File: config.mk
export PLATFORM = ihp-sg13g2
export DESIGN_NAME = counter_bank
export DESIGN_NICKNAME = d
export VERILOG_FILES = /design/src/rtl/counter_bank.sv
export SDC_FILE = /design/constraint.sdc
export NUM_CORES = 1
export LEC_CHECK = 0
export BUFFER_PORTS_ARGS = -buffer_cell sg13g2_buf_2
export CAP_MARGIN = 20
export CORE_MARGIN = 18
export CORE_UTILIZATION = 50
export CTS_BUF_LIST = sg13g2_buf_16
export CTS_CLUSTER_DIAMETER = 200
export DETAILED_ROUTE_END_ITERATION = 6
export PLACE_DENSITY = 0.78
export SLEW_MARGIN = 20
export SYNTH_ARGS = -nofsm -noshare
export SYNTH_HDL_FRONTEND = slang
export SYNTH_SLANG_ARGS = --single-unit
export TNS_END_PERCENT = 50
File: constraint.sdc
create_clock -name clk -period 1.3 [get_ports clk]
set_clock_uncertainty 0.15 [all_clocks]
set_input_delay 0.13 -clock clk [delete_from_list [all_inputs] [get_ports clk]]
set_output_delay 0.13 -clock clk [all_outputs]
set_load 0.01 [all_outputs]
File: src/rtl/counter_bank.sv
// counter_bank: NCH independent SIZE-bit up/down counters with load, wrap/saturate
// boundaries and sticky overflow flags. Define COUNTER_BANK_SUM_EN to build the
// registered full-width sum of all channel values; otherwise sum is tied to zero.
module counter_bank #(
   parameter  int SIZE = 10,
   parameter  int NCH  = 2,
   parameter  int SAT  = 0,
   localparam int CW   = $clog2(NCH),
   localparam int SUMW = SIZE + $clog2(NCH)
) (
   input  logic                clk,
   input  logic                rst,
   input  logic [NCH-1:0]      en,
   input  logic [NCH-1:0]      dir,
   input  logic                ld,
   input  logic [CW-1:0]       ld_sel,
   input  logic [SIZE-1:0]     ld_val,
   input  logic [NCH-1:0]      clr_ovf,
   output logic [NCH*SIZE-1:0] val,
   output logic [NCH-1:0]      ovf,
   output logic [SUMW-1:0]     sum
);

   localparam logic [SIZE-1:0] MAX_VAL = {SIZE{1'b1}};
   localparam logic [SIZE-1:0] MIN_VAL = {SIZE{1'b0}};
   localparam logic [SIZE-1:0] ONE_VAL = {{(SIZE-1){1'b0}}, 1'b1};

   for (genvar i = 0; i < NCH; i++) begin : g_ch
      // Out-of-range ld_sel values never match any channel index.
      localparam logic [CW-1:0] IDX = CW'(i);

      logic [SIZE-1:0] cnt_r;
      logic [SIZE-1:0] cnt_nxt_s;
      logic            ovf_r;
      logic            ovf_nxt_s;
      logic            hit_s;

      // next count (load > count > hold) and boundary-step detection
      always_comb begin
         cnt_nxt_s = cnt_r;
         hit_s     = 1'b0;
         if (ld && (ld_sel == IDX)) begin
            cnt_nxt_s = ld_val;
         end else if (en[i]) begin
            if (dir[i] == 1'b0) begin
               if (cnt_r == MAX_VAL) begin
                  hit_s     = 1'b1;
                  cnt_nxt_s = (SAT != 0) ? MAX_VAL : MIN_VAL;
               end else begin
                  cnt_nxt_s = cnt_r + ONE_VAL;
               end
            end else begin
               if (cnt_r == MIN_VAL) begin
                  hit_s     = 1'b1;
                  cnt_nxt_s = (SAT != 0) ? MIN_VAL : MAX_VAL;
               end else begin
                  cnt_nxt_s = cnt_r - ONE_VAL;
               end
            end
         end else begin
            cnt_nxt_s = cnt_r;
         end
      end

      // sticky flag: a boundary step outranks a clear in the same cycle
      always_comb begin
         ovf_nxt_s = ovf_r;
         if (hit_s) begin
            ovf_nxt_s = 1'b1;
         end else if (clr_ovf[i]) begin
            ovf_nxt_s = 1'b0;
         end else begin
            ovf_nxt_s = ovf_r;
         end
      end

      // channel state registers
      always_ff @(posedge clk or posedge rst) begin
         if (rst) begin
            cnt_r <= MIN_VAL;
            ovf_r <= 1'b0;
         end else begin
            cnt_r <= cnt_nxt_s;
            ovf_r <= ovf_nxt_s;
         end
      end

      assign val[i*SIZE +: SIZE] = cnt_r;
      assign ovf[i]              = ovf_r;
   end

`ifdef COUNTER_BANK_SUM_EN
   logic [SUMW-1:0] sum_s;
   logic [SUMW-1:0] sum_r;

   // SUMW is wide enough that NCH maximal values never wrap
   always_comb begin
      sum_s = {SUMW{1'b0}};
      for (int k = 0; k < NCH; k++) begin
         sum_s = sum_s + SUMW'(val[k*SIZE +: SIZE]);
      end
   end

   // sum register, one cycle behind val
   always_ff @(posedge clk or posedge rst) begin
      if (rst) begin
         sum_r <= {SUMW{1'b0}};
      end else begin
         sum_r <= sum_s;
      end
   end

   assign sum = sum_r;
`else
   assign sum = {SUMW{1'b0}};
`endif

endmodule
# After elaboration in Yosys (flattened, before gate mapping)
# Cells that the tools add are included.
# word_totals
register_bits,22
in_bits,20
# classes
addsub,4
eq_ne,2
muxes,24
bitwise,1
reduce_logical,8
# ops
cell,n
$mux W10,10
$add A10 B1 Y10 const B,2
$eq A10 B10 Y1 const B,2
$logic_not A10 Y1,2
$sub A10 B1 Y10 const B,2
$mux W1,14
$reduce_bool A2 Y1,4
$logic_and A1 B1 Y1,2
$not A1 Y1,1

# Depth between registers and ports, before layout
# Gate-level depths: netlist of the first run.
# depth
depth_word,6
mapped_depth,5
depth_no_buf,5

# Least setup slack after synthesis of the first run
# Ideal clock, no wire load.
# synth_path
path_type,reg-to-reg
from,reg g_ch[1].cnt_r[1]
to,reg g_ch[1].cnt_r[9]
setup_time_ns,0.122
arrival_time_ns,0.933
required_time_ns,1.028
path_slack_ns,0.095
path_stages_with_launch,6
n_path_buf,0
cell_sequence,dfrbpq_1 -> nand3b_1 -> nor4_2 -> a22oi_1 -> xnor2_1 -> mux2_1
# synth_via
elab_chain_cells,5
# synth_rtl
item,line,text
"start, declared",32,logic [SIZE-1:0] cnt_r;
"start signal, assigned",83,cnt_r <= cnt_nxt_s;
$add A10 B1 Y10 (tied with other cells),50,cnt_nxt_s = cnt_r + ONE_VAL;
"$mux W10, on equally long branches","46, 53",
$mux W10 *,45,if (dir[i] == 1'b0) begin
$mux W10 *,44,end else if (en[i]) begin
$mux W10 *,42,if (ld && (ld_sel == IDX)) begin
# Mark *: on every way between the ends. The rest lies on a longest branch, timed or not. The select of a mux whose other input is x is not followed.
# A chain may end at the register's enable or synchronous reset.

# Worst setup path in the final report of the first run
# layout_path
from,reg g_ch[0].cnt_r[1]
to,reg g_ch[0].cnt_r[9]
# layout_via
elab_chain_cells,5
# layout_rtl
item,line
"start, declared",32
"start signal, assigned",83
$add A10 B1 Y10 (tied with other cells),50
"$mux W10, on equally long branches","46, 53"
$mux W10 *,45
$mux W10 *,44
$mux W10 *,42
# Marked as above.

==> flow_metrics.py, run 1 <==
metrics = {
    "sta": {
        "rsz0062_at_grt": "yes",
        "fin_crit_sh_pct": 94.4,
        "period_needed_ps": 1230,
        "max-slew-margin-rel_pct": 91.8,
        "hold_violations": 0,
        "finalSetupViolCount": 0,
        "drv_fanout": 0,
        "slew_viol_final": 0,
        "fmax_mhz": 815,
        "max_slew.worst_pin.slew_ps": 205,
    },
    "worst_hold_path": {
        "hp-class": "in -> reg",
    },
    "synth": {
        "synthXorXnorAreaFrac_pct": 10.7,
        "syn_area_per_cell_um2": 14.3,
        "postSynthCellCount": 190,
        "synth-simple-area-share_pct": 27.3,
        "synth_flop_cell": "dfrbpq_1",
        "yosysSeqAreaShare_pct": 39.6,
        "synthMuxAreaShare_pct": 3.33,
        "synth.distinct_cells": 24,
        "synth_compound_area_share_pct": 12.7,
        "yosys-top-cells-area": "dfrbpq_1 40%, xnor2_1 6.4%, a21oi_1 5.7%",
        "synthTopCellsByCount": "22 x dfrbpq_1, 21 x nor2_1, 18 x buf_1",
        "synth_top_cell_by_area": "dfrbpq_1",
        "yosysMostFrequentCell": "dfrbpq_1",
        "synth_top_area_share_pct": 39.6,
        "syn_area_um2": 2720,
        "yosys_warnings": 1,
        "synth_comb_area_leader": "simple AND/OR/NAND/NOR gates",
        "synth_seq_cells": 22,
    },
    "detailed_routing": {
        "wl_um": 5240,
        "wire_per_inst_um": 21.3,
        "metal4_length_um": 31,
        "vias": 1320,
        "final_antenna_net_count": 0,
        "wl_metal3_um": 2270,
        "drt_iter0_drc": 44,
        "wl_metal2_um": 2940,
        "via_per_inst": 5.37,
        "first_pass_iters": 4,
        "drcViolationCount": 0,
    },
    "clock_tree": {
        "htreeDepth": 2,
        "path_clk_slew_ps": 20,
        "cts_hold_buf": 0,
        "numCtsBuffers": 5,
        "cts_tree": "done",
        "cts_setup_buffers": 0,
        "cts.path.max_buffers": 2,
        "clkSinkCount": 22,
        "cts_resized": 0,
        "cts_root_buffer": "buf_16",
        "clk_latency_ps": 130,
    },
    "cells_and_area": {
        "stdcell_area_um2": 3420,
        "num-nets-final": 266,
        "fin_util_pct": 64.8,
        "multiInputGateArea_um2": 1500,
        "seq_area_um2": 1080,
        "nFillCells": 283,
        "syn_to_final_growth_pct": 25.5,
        "layout-drive-gt1-share_pct": 20.7,
        "n_antenna_cell": 0,
    },
    "flow_run": {
        "maxCapViolCount": 0,
    },
    "global_routing": {
        "grt_usage_pct": 6.24,
        "grt_max_degree": 9,
        "antenna_found_initial": 0,
        "overflow": 0,
        "grt_pass1_vias": 1341,
        "grt_pass1_wl_um": 8340,
    },
    "floorplan": {
        "die-area_um2": 12100,
        "start_util_pct": 51.6,
        "io-pin-count": 53,
        "die_h_um": 110,
        "die-width_um": 110,
        "num_rows": 19,
        "core_area_um2": 5270,
        "well_tap_count": 0,
    },
    "setup_path": {
        "cp_data_required_time_ps": 1170,
        "critPathArrivalTime_ps": 1090,
        "startpoint_type": "flip-flop",
        "crit_type": "reg -> reg",
        "critPathCaptureType": "flip-flop",
        "crit_fanout": 5,
    },
    "outcome": {
        "run_status": "complete, no violations",
    },
    "place": {
        "hpwl_um": 4220,
        "placed_area_um2": 3150,
        "gp_congestion": 0.532,
        "io_buffers": 41,
    },
    "pwr": {
        "powerDensity_nw_per_um2": 789,
        "power.leakage_uw": 0.134,
        "ir_drop_v": 0.00671,
    },
}
-- kinds of logic (layout without fill, tap and decap cells) --
logic type	count (synthesis)	count (layout)
xor gates and xnor gates	20	20
DFF	22	22
muxes	5	5
and+or+nand+nor	81	81
buffers and inverters	25	71
AOI/OAI and AO/OA	36	36
other	1	11
-- area by class of cell --
class | count | area share (%)
Sequential cell | 22 | 31.5
Clock inverter | 2 | 0.319
Clock buffer | 5 | 6.64
Tie cell | 11 | 2.34
Inverter | 7 | 1.12
Timing Repair Buffer | 57 | 14.3
Multi-Input combinational cell | 142 | 43.8
-- final timing paths --
path                       cells after the start  slack (ps)          endpoint              from
setup / recovery                               5          70  g_ch[0].cnt_r[9]  g_ch[0].cnt_r[1]
hold / removal                                 3          30     g_ch[1].ovf_r        clr_ovf[1]
setup reg to reg                               5          70  g_ch[0].cnt_r[9]  g_ch[0].cnt_r[1]
hold reg to reg                                2         140     g_ch[1].ovf_r     g_ch[1].ovf_r
max in group asynchronous                      3         520  g_ch[1].cnt_r[1]               rst
min in group asynchronous                      2         210  g_ch[0].cnt_r[8]               rst
-- state kept, by name, indices dropped and copies added (netlist names) --
name / cells
g_ch.cnt_r: 20
g_ch.ovf_r: 2
-- per-layer routing --
| metal | share of wire [%] | up-vias | global-route usage (%) |
|---|---|---|---|
| Metal5 | 0 | - | 0 |
| Metal4 | 0.59 | 0 | 0 |
| Metal3 | 43 | 6 | 9.20 |
| Metal2 | 56 | 558 | 16.8 |
| Metal1 | - | 756 | - |
-- power by group --
group | total (uW) | internal [uW] | switching, uW
Sequential | 1260 | 1130 | 131
Combinational | 664 | 326 | 337
Clock | 775 | 564 | 211
-- placed cells by master (no fill, tap or decap), drive strengths merged --
| cell | n |
|---|---|
| nor3 | 6 |
| or2 | 8 |
| nand2b | 9 |
| a22oi | 4 |
| tielo | 11 |
| buf | 62 |
| nand3b | 5 |
| nand3 | 4 |
| mux2 | 5 |
| dfrbpq | 22 |
| nor2 | 21 |
| xor2 | 8 |
| and2 | 3 |
| nor2b | 2 |
| or3 | 2 |
| nor4 | 8 |
| xnor2 | 12 |
| nand2 | 12 |
| or4 | 1 |
| a21oi | 17 |
| inv | 9 |
| a221oi | 2 |
| o21ai | 13 |
-- worst max-delay path, stage by stage (launching register included) --
cell and delay [ps]:
dfrbpq_1 200, or2_1 160, nor3_1 180, a22oi_1 170
or4_1 210, nand3_1 40
-- metrics by stage --
stage,instances,hold slack (ps),TNS [ps],power (uW),setup WS (ps)
floorplan,200,94.1,0,1660,95.0
global placement,239,126,0,1900,84.4
detailed placement,239,133,0,1910,64.5
CTS,246,27.1,0,2700,68.3
global route,246,33.4,-28.1,2820,-26.4
finish,246,31.3,0,2700,72.7
Power figures use the tool's default switching activity.
==> run 2, diff against run 1 <==
--- a/config.mk
+++ b/config.mk
@@ -7,12 +7,14 @@
 export LEC_CHECK = 0
 export BUFFER_PORTS_ARGS = -buffer_cell sg13g2_buf_2
 export CAP_MARGIN = 20
+export CELL_PAD_IN_SITES_DETAIL_PLACEMENT = 0
+export CELL_PAD_IN_SITES_GLOBAL_PLACEMENT = 1
 export CORE_MARGIN = 18
-export CORE_UTILIZATION = 50
+export CORE_UTILIZATION = 40
 export CTS_BUF_LIST = sg13g2_buf_16
 export CTS_CLUSTER_DIAMETER = 200
 export DETAILED_ROUTE_END_ITERATION = 6
-export PLACE_DENSITY = 0.78
+export PLACE_DENSITY_LB_ADDON = 0.1
 export SLEW_MARGIN = 20
 export SYNTH_ARGS = -nofsm -noshare
 export SYNTH_HDL_FRONTEND = slang
==> run 2 against run 1 <==
Compared with the run above: sequential cell count did not move; critical path depth did not move; critical path type unchanged; highest routed layer is now Metal5; non-clock buffer count grew 2; largest power group unchanged; critical endpoint unchanged; maximum frequency rose by 1.9%; clock power rose by 0.6%; largest cell class unchanged; first-iteration DRC count shrank 2.3%.
==> flow_metrics.py, run 2 (synthesis results as in run 1) <==
metrics = {
    "outcome": {
        "run_status": "complete, no violations",
    },
    "global_routing": {
        "grt_usage_pct": 5.99,
        "antenna_found_initial": 0,
        "grt_pass1_vias": 1502,
        "overflow": 0,
        "grt_pass1_wl_um": 9290,
        "grt_max_degree": 9,
    },
    "cells_and_area": {
        "n_antenna_cell": 0,
        "top_regs": "g_ch.cnt_r x20, g_ch.ovf_r x2",
        "num-nets-final": 268,
        "final_cell_mix": "43 x buf_2, 21 x nor2_1, 20 x dfrbpq_1",
        "final_cells": 248,
        "largest_reg_flops": 20,
        "layout-drive-gt1-share_pct": 23.0,
        "regMostFlops": "g_ch.cnt_r",
        "final_common_cell": "buf_2",
        "syn_to_final_growth_pct": 26.7,
    },
    "place": {
        "gp_congestion": 0.522,
        "hpwl_um": 4830,
        "dp_cells": 239,
        "io_buffers": 41,
    },
    "setup_path": {
        "critPathCaptureType": "flip-flop",
        "crit_fanout": 5,
        "cp_slowest_cell": "or4_1",
        "rr_startpoint": "g_ch[0].cnt_r[0]",
        "startpoint_type": "flip-flop",
        "crit_path_cell_trace": "or2_1 -> nor3_2 -> a22oi_1 -> or4_1 -> nand3_1",
        "critPathLaunch": "g_ch[0].cnt_r[0]",
        "cp_data_required_time_ps": 1170,
        "r2r_setup_slack_ps": 100,
        "crit_path_max_incr_delay_ps": 210,
        "crit_path_end": "g_ch[0].cnt_r[9]",
        "critPathArrivalTime_ps": 1070,
        "reg2regPathDepth": 5,
        "crit_type": "reg -> reg",
        "rr_endpoint": "g_ch[0].cnt_r[9]",
    },
    "sta": {
        "fmax_mhz": 830,
        "rsz0062_at_grt": "no",
        "drv_fanout": 0,
        "finalSetupViolCount": 0,
        "period_needed_ps": 1200,
        "hold_violations": 0,
        "max-slew-margin-rel_pct": 91.1,
        "slew_viol_final": 0,
        "fin_crit_sh_pct": 92.7,
        "max_slew.worst_pin.slew_ps": 224,
        "setup_tns_ps": 0,
    },
    "detailed_routing": {
        "wl_um": 5830,
        "first_pass_iters": 4,
        "drt_iter0_drc": 43,
        "via_per_inst": 5.58,
        "drcViolationCount": 0,
        "final_antenna_net_count": 0,
        "vias": 1384,
        "wire_per_inst_um": 23.5,
    },
    "floorplan": {
        "core_area_um2": 6520,
        "start_util_pct": 41.8,
        "die_h_um": 118,
        "die-area_um2": 14000,
        "die-width_um": 118,
        "well_tap_count": 0,
        "io-pin-count": 53,
        "num_rows": 21,
    },
    "pwr": {
        "powerDensity_nw_per_um2": 795,
        "p_switching_uw": 708,
        "power.leakage_uw": 0.205,
        "clockPowerShare_pct": 28.5,
        "power_frac_seq_pct": 45.8,
        "p_int_uw": 2030,
        "ir_drop_v": 0.00678,
        "combPwrFrac_pct": 25.7,
        "switching_share_pct": 25.8,
        "finalPower_uw": 2740,
    },
    "flow_run": {
        "maxCapViolCount": 0,
    },
    "worst_hold_path": {
        "hold_depth": 3,
        "hp-class": "in -> reg",
    },
    "clock_tree": {
        "numCtsBuffers": 5,
        "htreeDepth": 2,
        "path_clk_slew_ps": 20,
        "cts.path.max_buffers": 2,
        "cts_hold_buf": 0,
        "cts_tree": "done",
        "clkSinkCount": 22,
        "clk_latency_ps": 130,
        "cts_root_buffer": "buf_16",
    },
}
[run 2: cell types whose count changed in the layout (fill, tap and decap cells not counted), sizes merged]
cell | before | now
buf | 62 | 64
[run 2: critical path, delay by kind of cell (launching register included)]
kind | cells | cell delay [ps]
AOI/OAI and AO/OA | 1 | 160
DFF | 1 | 200
and+or+nand+nor | 4 | 580
[run 2: metal layers]
metal	GRT usage (%)	vias up	routed length, um
Metal1	-	760	-
Metal2	16.0	601	3220
Metal3	8.86	21	2550
Metal4	0	2	53
Metal5	0	-	12
[run 2: final cells by class]
class                      instances  area (um2)
tie                               11        79.8
clock buffer                       5         227
sequential                        22        1080
multi-input combinational        142        1510
clock inverter                     2        10.9
fill                             406        3070
timing repair buffer              59         506
inverter                           7        38.1
[run 2: worst min path at each step]
stage | startpoint | endpoint | slack, ps
finish | clr_ovf[0] | g_ch[0].ovf_r | 30
global route | clr_ovf[0] | g_ch[0].ovf_r | 40
CTS | ld_val[1] | g_ch[0].cnt_r[1] | 30
detailed placement | g_ch[0].ovf_r | g_ch[0].ovf_r | 130
global placement | g_ch[1].ovf_r | g_ch[1].ovf_r | 130
floorplan | ld_val[0] | g_ch[0].cnt_r[0] | 90
[run 2: power by group through the flow]
| stage | logic, uW | clock network, uW | registers (uW) |
|---|---|---|---|
| finish | 705 | 780 | 1260 |
| global placement | 673 | 0 | 1250 |
| CTS | 696 | 791 | 1250 |
| floorplan | 375 | 0 | 1280 |
| global route | 781 | 825 | 1280 |
| detailed placement | 687 | 0 | 1250 |
[run 2: what timing repair did]
item                                    4_1_cts  5_1_grt
cloned                                        0        0
setup buffers                                 1        1
gates resized for setup                       0        7
endpoints found under the setup margin        1        8
pin swaps                                     1        4
[run 2: per-stage QoR]
step,cell area [um2],util [%],hold WS [ps],setup WS [ps]
floorplan,2790,-,94.1,95.0
global placement,3150,48.4,127,60.6
detailed placement,3150,48.4,133,10.6
CTS,3400,52.2,28.2,33.4
global route,3450,52.9,39.2,5.32
finish,3450,52.9,34.8,95.3
==> run 3, diff against run 2 <==
--- a/config.mk
+++ b/config.mk
@@ -5,7 +5,7 @@
 export SDC_FILE = /design/constraint.sdc
 export NUM_CORES = 1
 export LEC_CHECK = 0
-export BUFFER_PORTS_ARGS = -buffer_cell sg13g2_buf_2
+export BUFFER_PORTS_ARGS = -buffer_cell sg13g2_buf_1
 export CAP_MARGIN = 20
 export CELL_PAD_IN_SITES_DETAIL_PLACEMENT = 0
 export CELL_PAD_IN_SITES_GLOBAL_PLACEMENT = 1
==> run 3 against run 2 <==
Compared with the run above: combinational power fell by 7.2%; global-route usage decreased by 0.26 points; sequential power is essentially flat; sequential cell count unchanged; final cell count increased by 1.2%; worst hold slack better by 3.8 ps; maximum frequency shrank 1.9%; cell area shrank 1.0%; die area stayed put; count of clock-buffer cells in the layout is the same; utilization decreased by 0.53 points; register-to-register slack lost 20 ps; critical endpoint unchanged.
==> flow_metrics.py, run 3 (synthesis results as in run 1) <==
metrics = {
    "setup_path": {
        "cp_data_required_time_ps": 1160,
        "crit_type": "reg -> reg",
        "crit_path_max_incr_delay_ps": 220,
        "critPathCaptureType": "flip-flop",
        "rr_startpoint": "g_ch[0].cnt_r[0]",
        "critPathArrivalTime_ps": 1090,
        "r2r_setup_slack_ps": 70,
        "crit_path_cell_trace": "or2_1 -> nor3_2 -> a22oi_1 -> or4_1 -> nand3_1",
        "crit_fanout": 5,
        "reg2regPathDepth": 5,
        "cp_slowest_cell": "dfrbpq_1",
        "rr_endpoint": "g_ch[0].cnt_r[9]",
        "startpoint_type": "flip-flop",
    },
    "pwr": {
        "power.leakage_uw": 0.207,
        "powerDensity_nw_per_um2": 790,
        "ir_drop_v": 0.00440,
    },
    "place": {
        "io_buffers": 41,
        "placed_area_um2": 3070,
        "hpwl_um": 4760,
        "dp_cells": 237,
        "gp_congestion": 0.521,
    },
    "worst_hold_path": {
        "hold_depth": 3,
        "min_from": "clr_ovf[1]",
        "hp-class": "in -> reg",
        "hold_path_end": "g_ch[1].ovf_r",
    },
    "clock_tree": {
        "cts_root_buffer": "buf_16",
        "path_clk_slew_ps": 20,
        "cts.path.max_buffers": 2,
        "numCtsBuffers": 5,
        "cts_hold_buf": 0,
        "clk_latency_ps": 130,
        "cts_tree": "done",
        "clkSinkCount": 22,
        "htreeDepth": 2,
    },
    "cells_and_area": {
        "largest_reg_flops": 20,
        "top_regs": "g_ch.cnt_r x20, g_ch.ovf_r x2",
        "n_antenna_cell": 0,
        "final_common_cell": "buf_1",
        "num-nets-final": 271,
        "layout-drive-gt1-share_pct": 6.77,
        "stdcell_area_um2": 3410,
        "final_cell_mix": "59 x buf_1, 21 x nor2_1, 21 x dfrbpq_1",
        "regMostFlops": "g_ch.cnt_r",
        "final_cells": 251,
        "syn_to_final_growth_pct": 25.5,
    },
    "detailed_routing": {
        "first_pass_iters": 4,
        "vias": 1359,
        "wire_per_inst_um": 23.2,
        "drt_iter0_drc": 65,
        "via_per_inst": 5.41,
        "wl_metal3_um": 2580,
        "metal4_length_um": 36,
        "drcViolationCount": 0,
        "final_antenna_net_count": 0,
        "wl_metal2_um": 3200,
        "wl_um": 5810,
    },
    "floorplan": {
        "well_tap_count": 0,
        "start_util_pct": 41.8,
        "core_area_um2": 6520,
        "io-pin-count": 53,
        "die-width_um": 118,
        "num_rows": 21,
        "die_h_um": 118,
        "die-area_um2": 14000,
    },
    "global_routing": {
        "overflow": 0,
        "antenna_found_initial": 0,
        "grt_usage_pct": 5.74,
        "grt_pass1_wl_um": 9140,
        "use_metal4_pct": 0.102,
        "grt_pass1_vias": 1486,
        "grt.busiest_layer": "Metal2",
        "gr-usage-metal2_pct": 14.3,
        "grt_util_metal3_pct": 9.17,
        "grt_max_degree": 9,
    },
    "outcome": {
        "run_status": "complete, no violations",
    },
    "sta": {
        "rsz0062_at_grt": "no",
        "slew_viol_final": 0,
        "fmax_mhz": 814,
        "fin_crit_sh_pct": 94.5,
        "hold_slack_ps": 38.6,
        "setup_tns_ps": 0,
        "max-slew-margin-rel_pct": 91.0,
        "finalSetupViolCount": 0,
        "period_needed_ps": 1230,
        "drv_fanout": 0,
        "max_slew.worst_pin.slew_ps": 225,
        "hold_violations": 0,
    },
    "flow_run": {
        "maxCapViolCount": 0,
    },
}
## run 3: power by group
group          total [uW]  switching [uW]  internal, uW
logic                 654             353           301
clock network         777             213           564
registers            1270             139          1130
total                2700             704          1990
## run 3: metrics by stage
step           power (uW)  utilization (%)  worst slack [ps]
6_report             2700             52.4              71.7
5_1_grt              2840             52.4              6.87
4_1_cts              2680             50.8              27.8
3_5_place_dp         1890             47.1              34.2
3_3_place_gp         1870             47.1              52.7
2_1_floorplan        1660                -              95.0
## run 3: worst max path at each step
stage                                start               end  slack (ps)  cells after the start
after global routing      g_ch[1].cnt_r[4]  g_ch[1].cnt_r[8]           7                      5
after CTS                 g_ch[0].cnt_r[0]  g_ch[0].cnt_r[9]          30                      5
after detailed placement            dir[1]  g_ch[1].cnt_r[5]          30                      7
after global placement              dir[1]  g_ch[1].cnt_r[4]          50                      7
after floorplan           g_ch[1].cnt_r[1]  g_ch[1].cnt_r[9]         100                      5
final                     g_ch[0].cnt_r[0]  g_ch[0].cnt_r[9]          70                      5
## run 3: area by class of cell
type	count	area (um2)
Clock buffer	5	227
Clock inverter	2	10.9
Fill cell	405	3100
Inverter	7	38.1
Multi-Input combinational cell	142	1510
Sequential cell	22	1080
Tie cell	11	79.8
Timing Repair Buffer	62	466
## run 3: routing by layer
layer	vias to the layer above	share of wire, %
Metal1	765	-
Metal2	587	55
Metal3	7	44
Metal4	0	0.62
Metal5	-	0
## run 3: repair_timing
action	CTS	global route
gates resized for setup	0	7
setup endpoints to repair	0	6
setup buffers	0	7
## run 3: critical path, delay by kind of cell, from the launching register on
kind	cells	cell delay, ps
simple gates	4	590
flops	1	220
compound gates	1	160
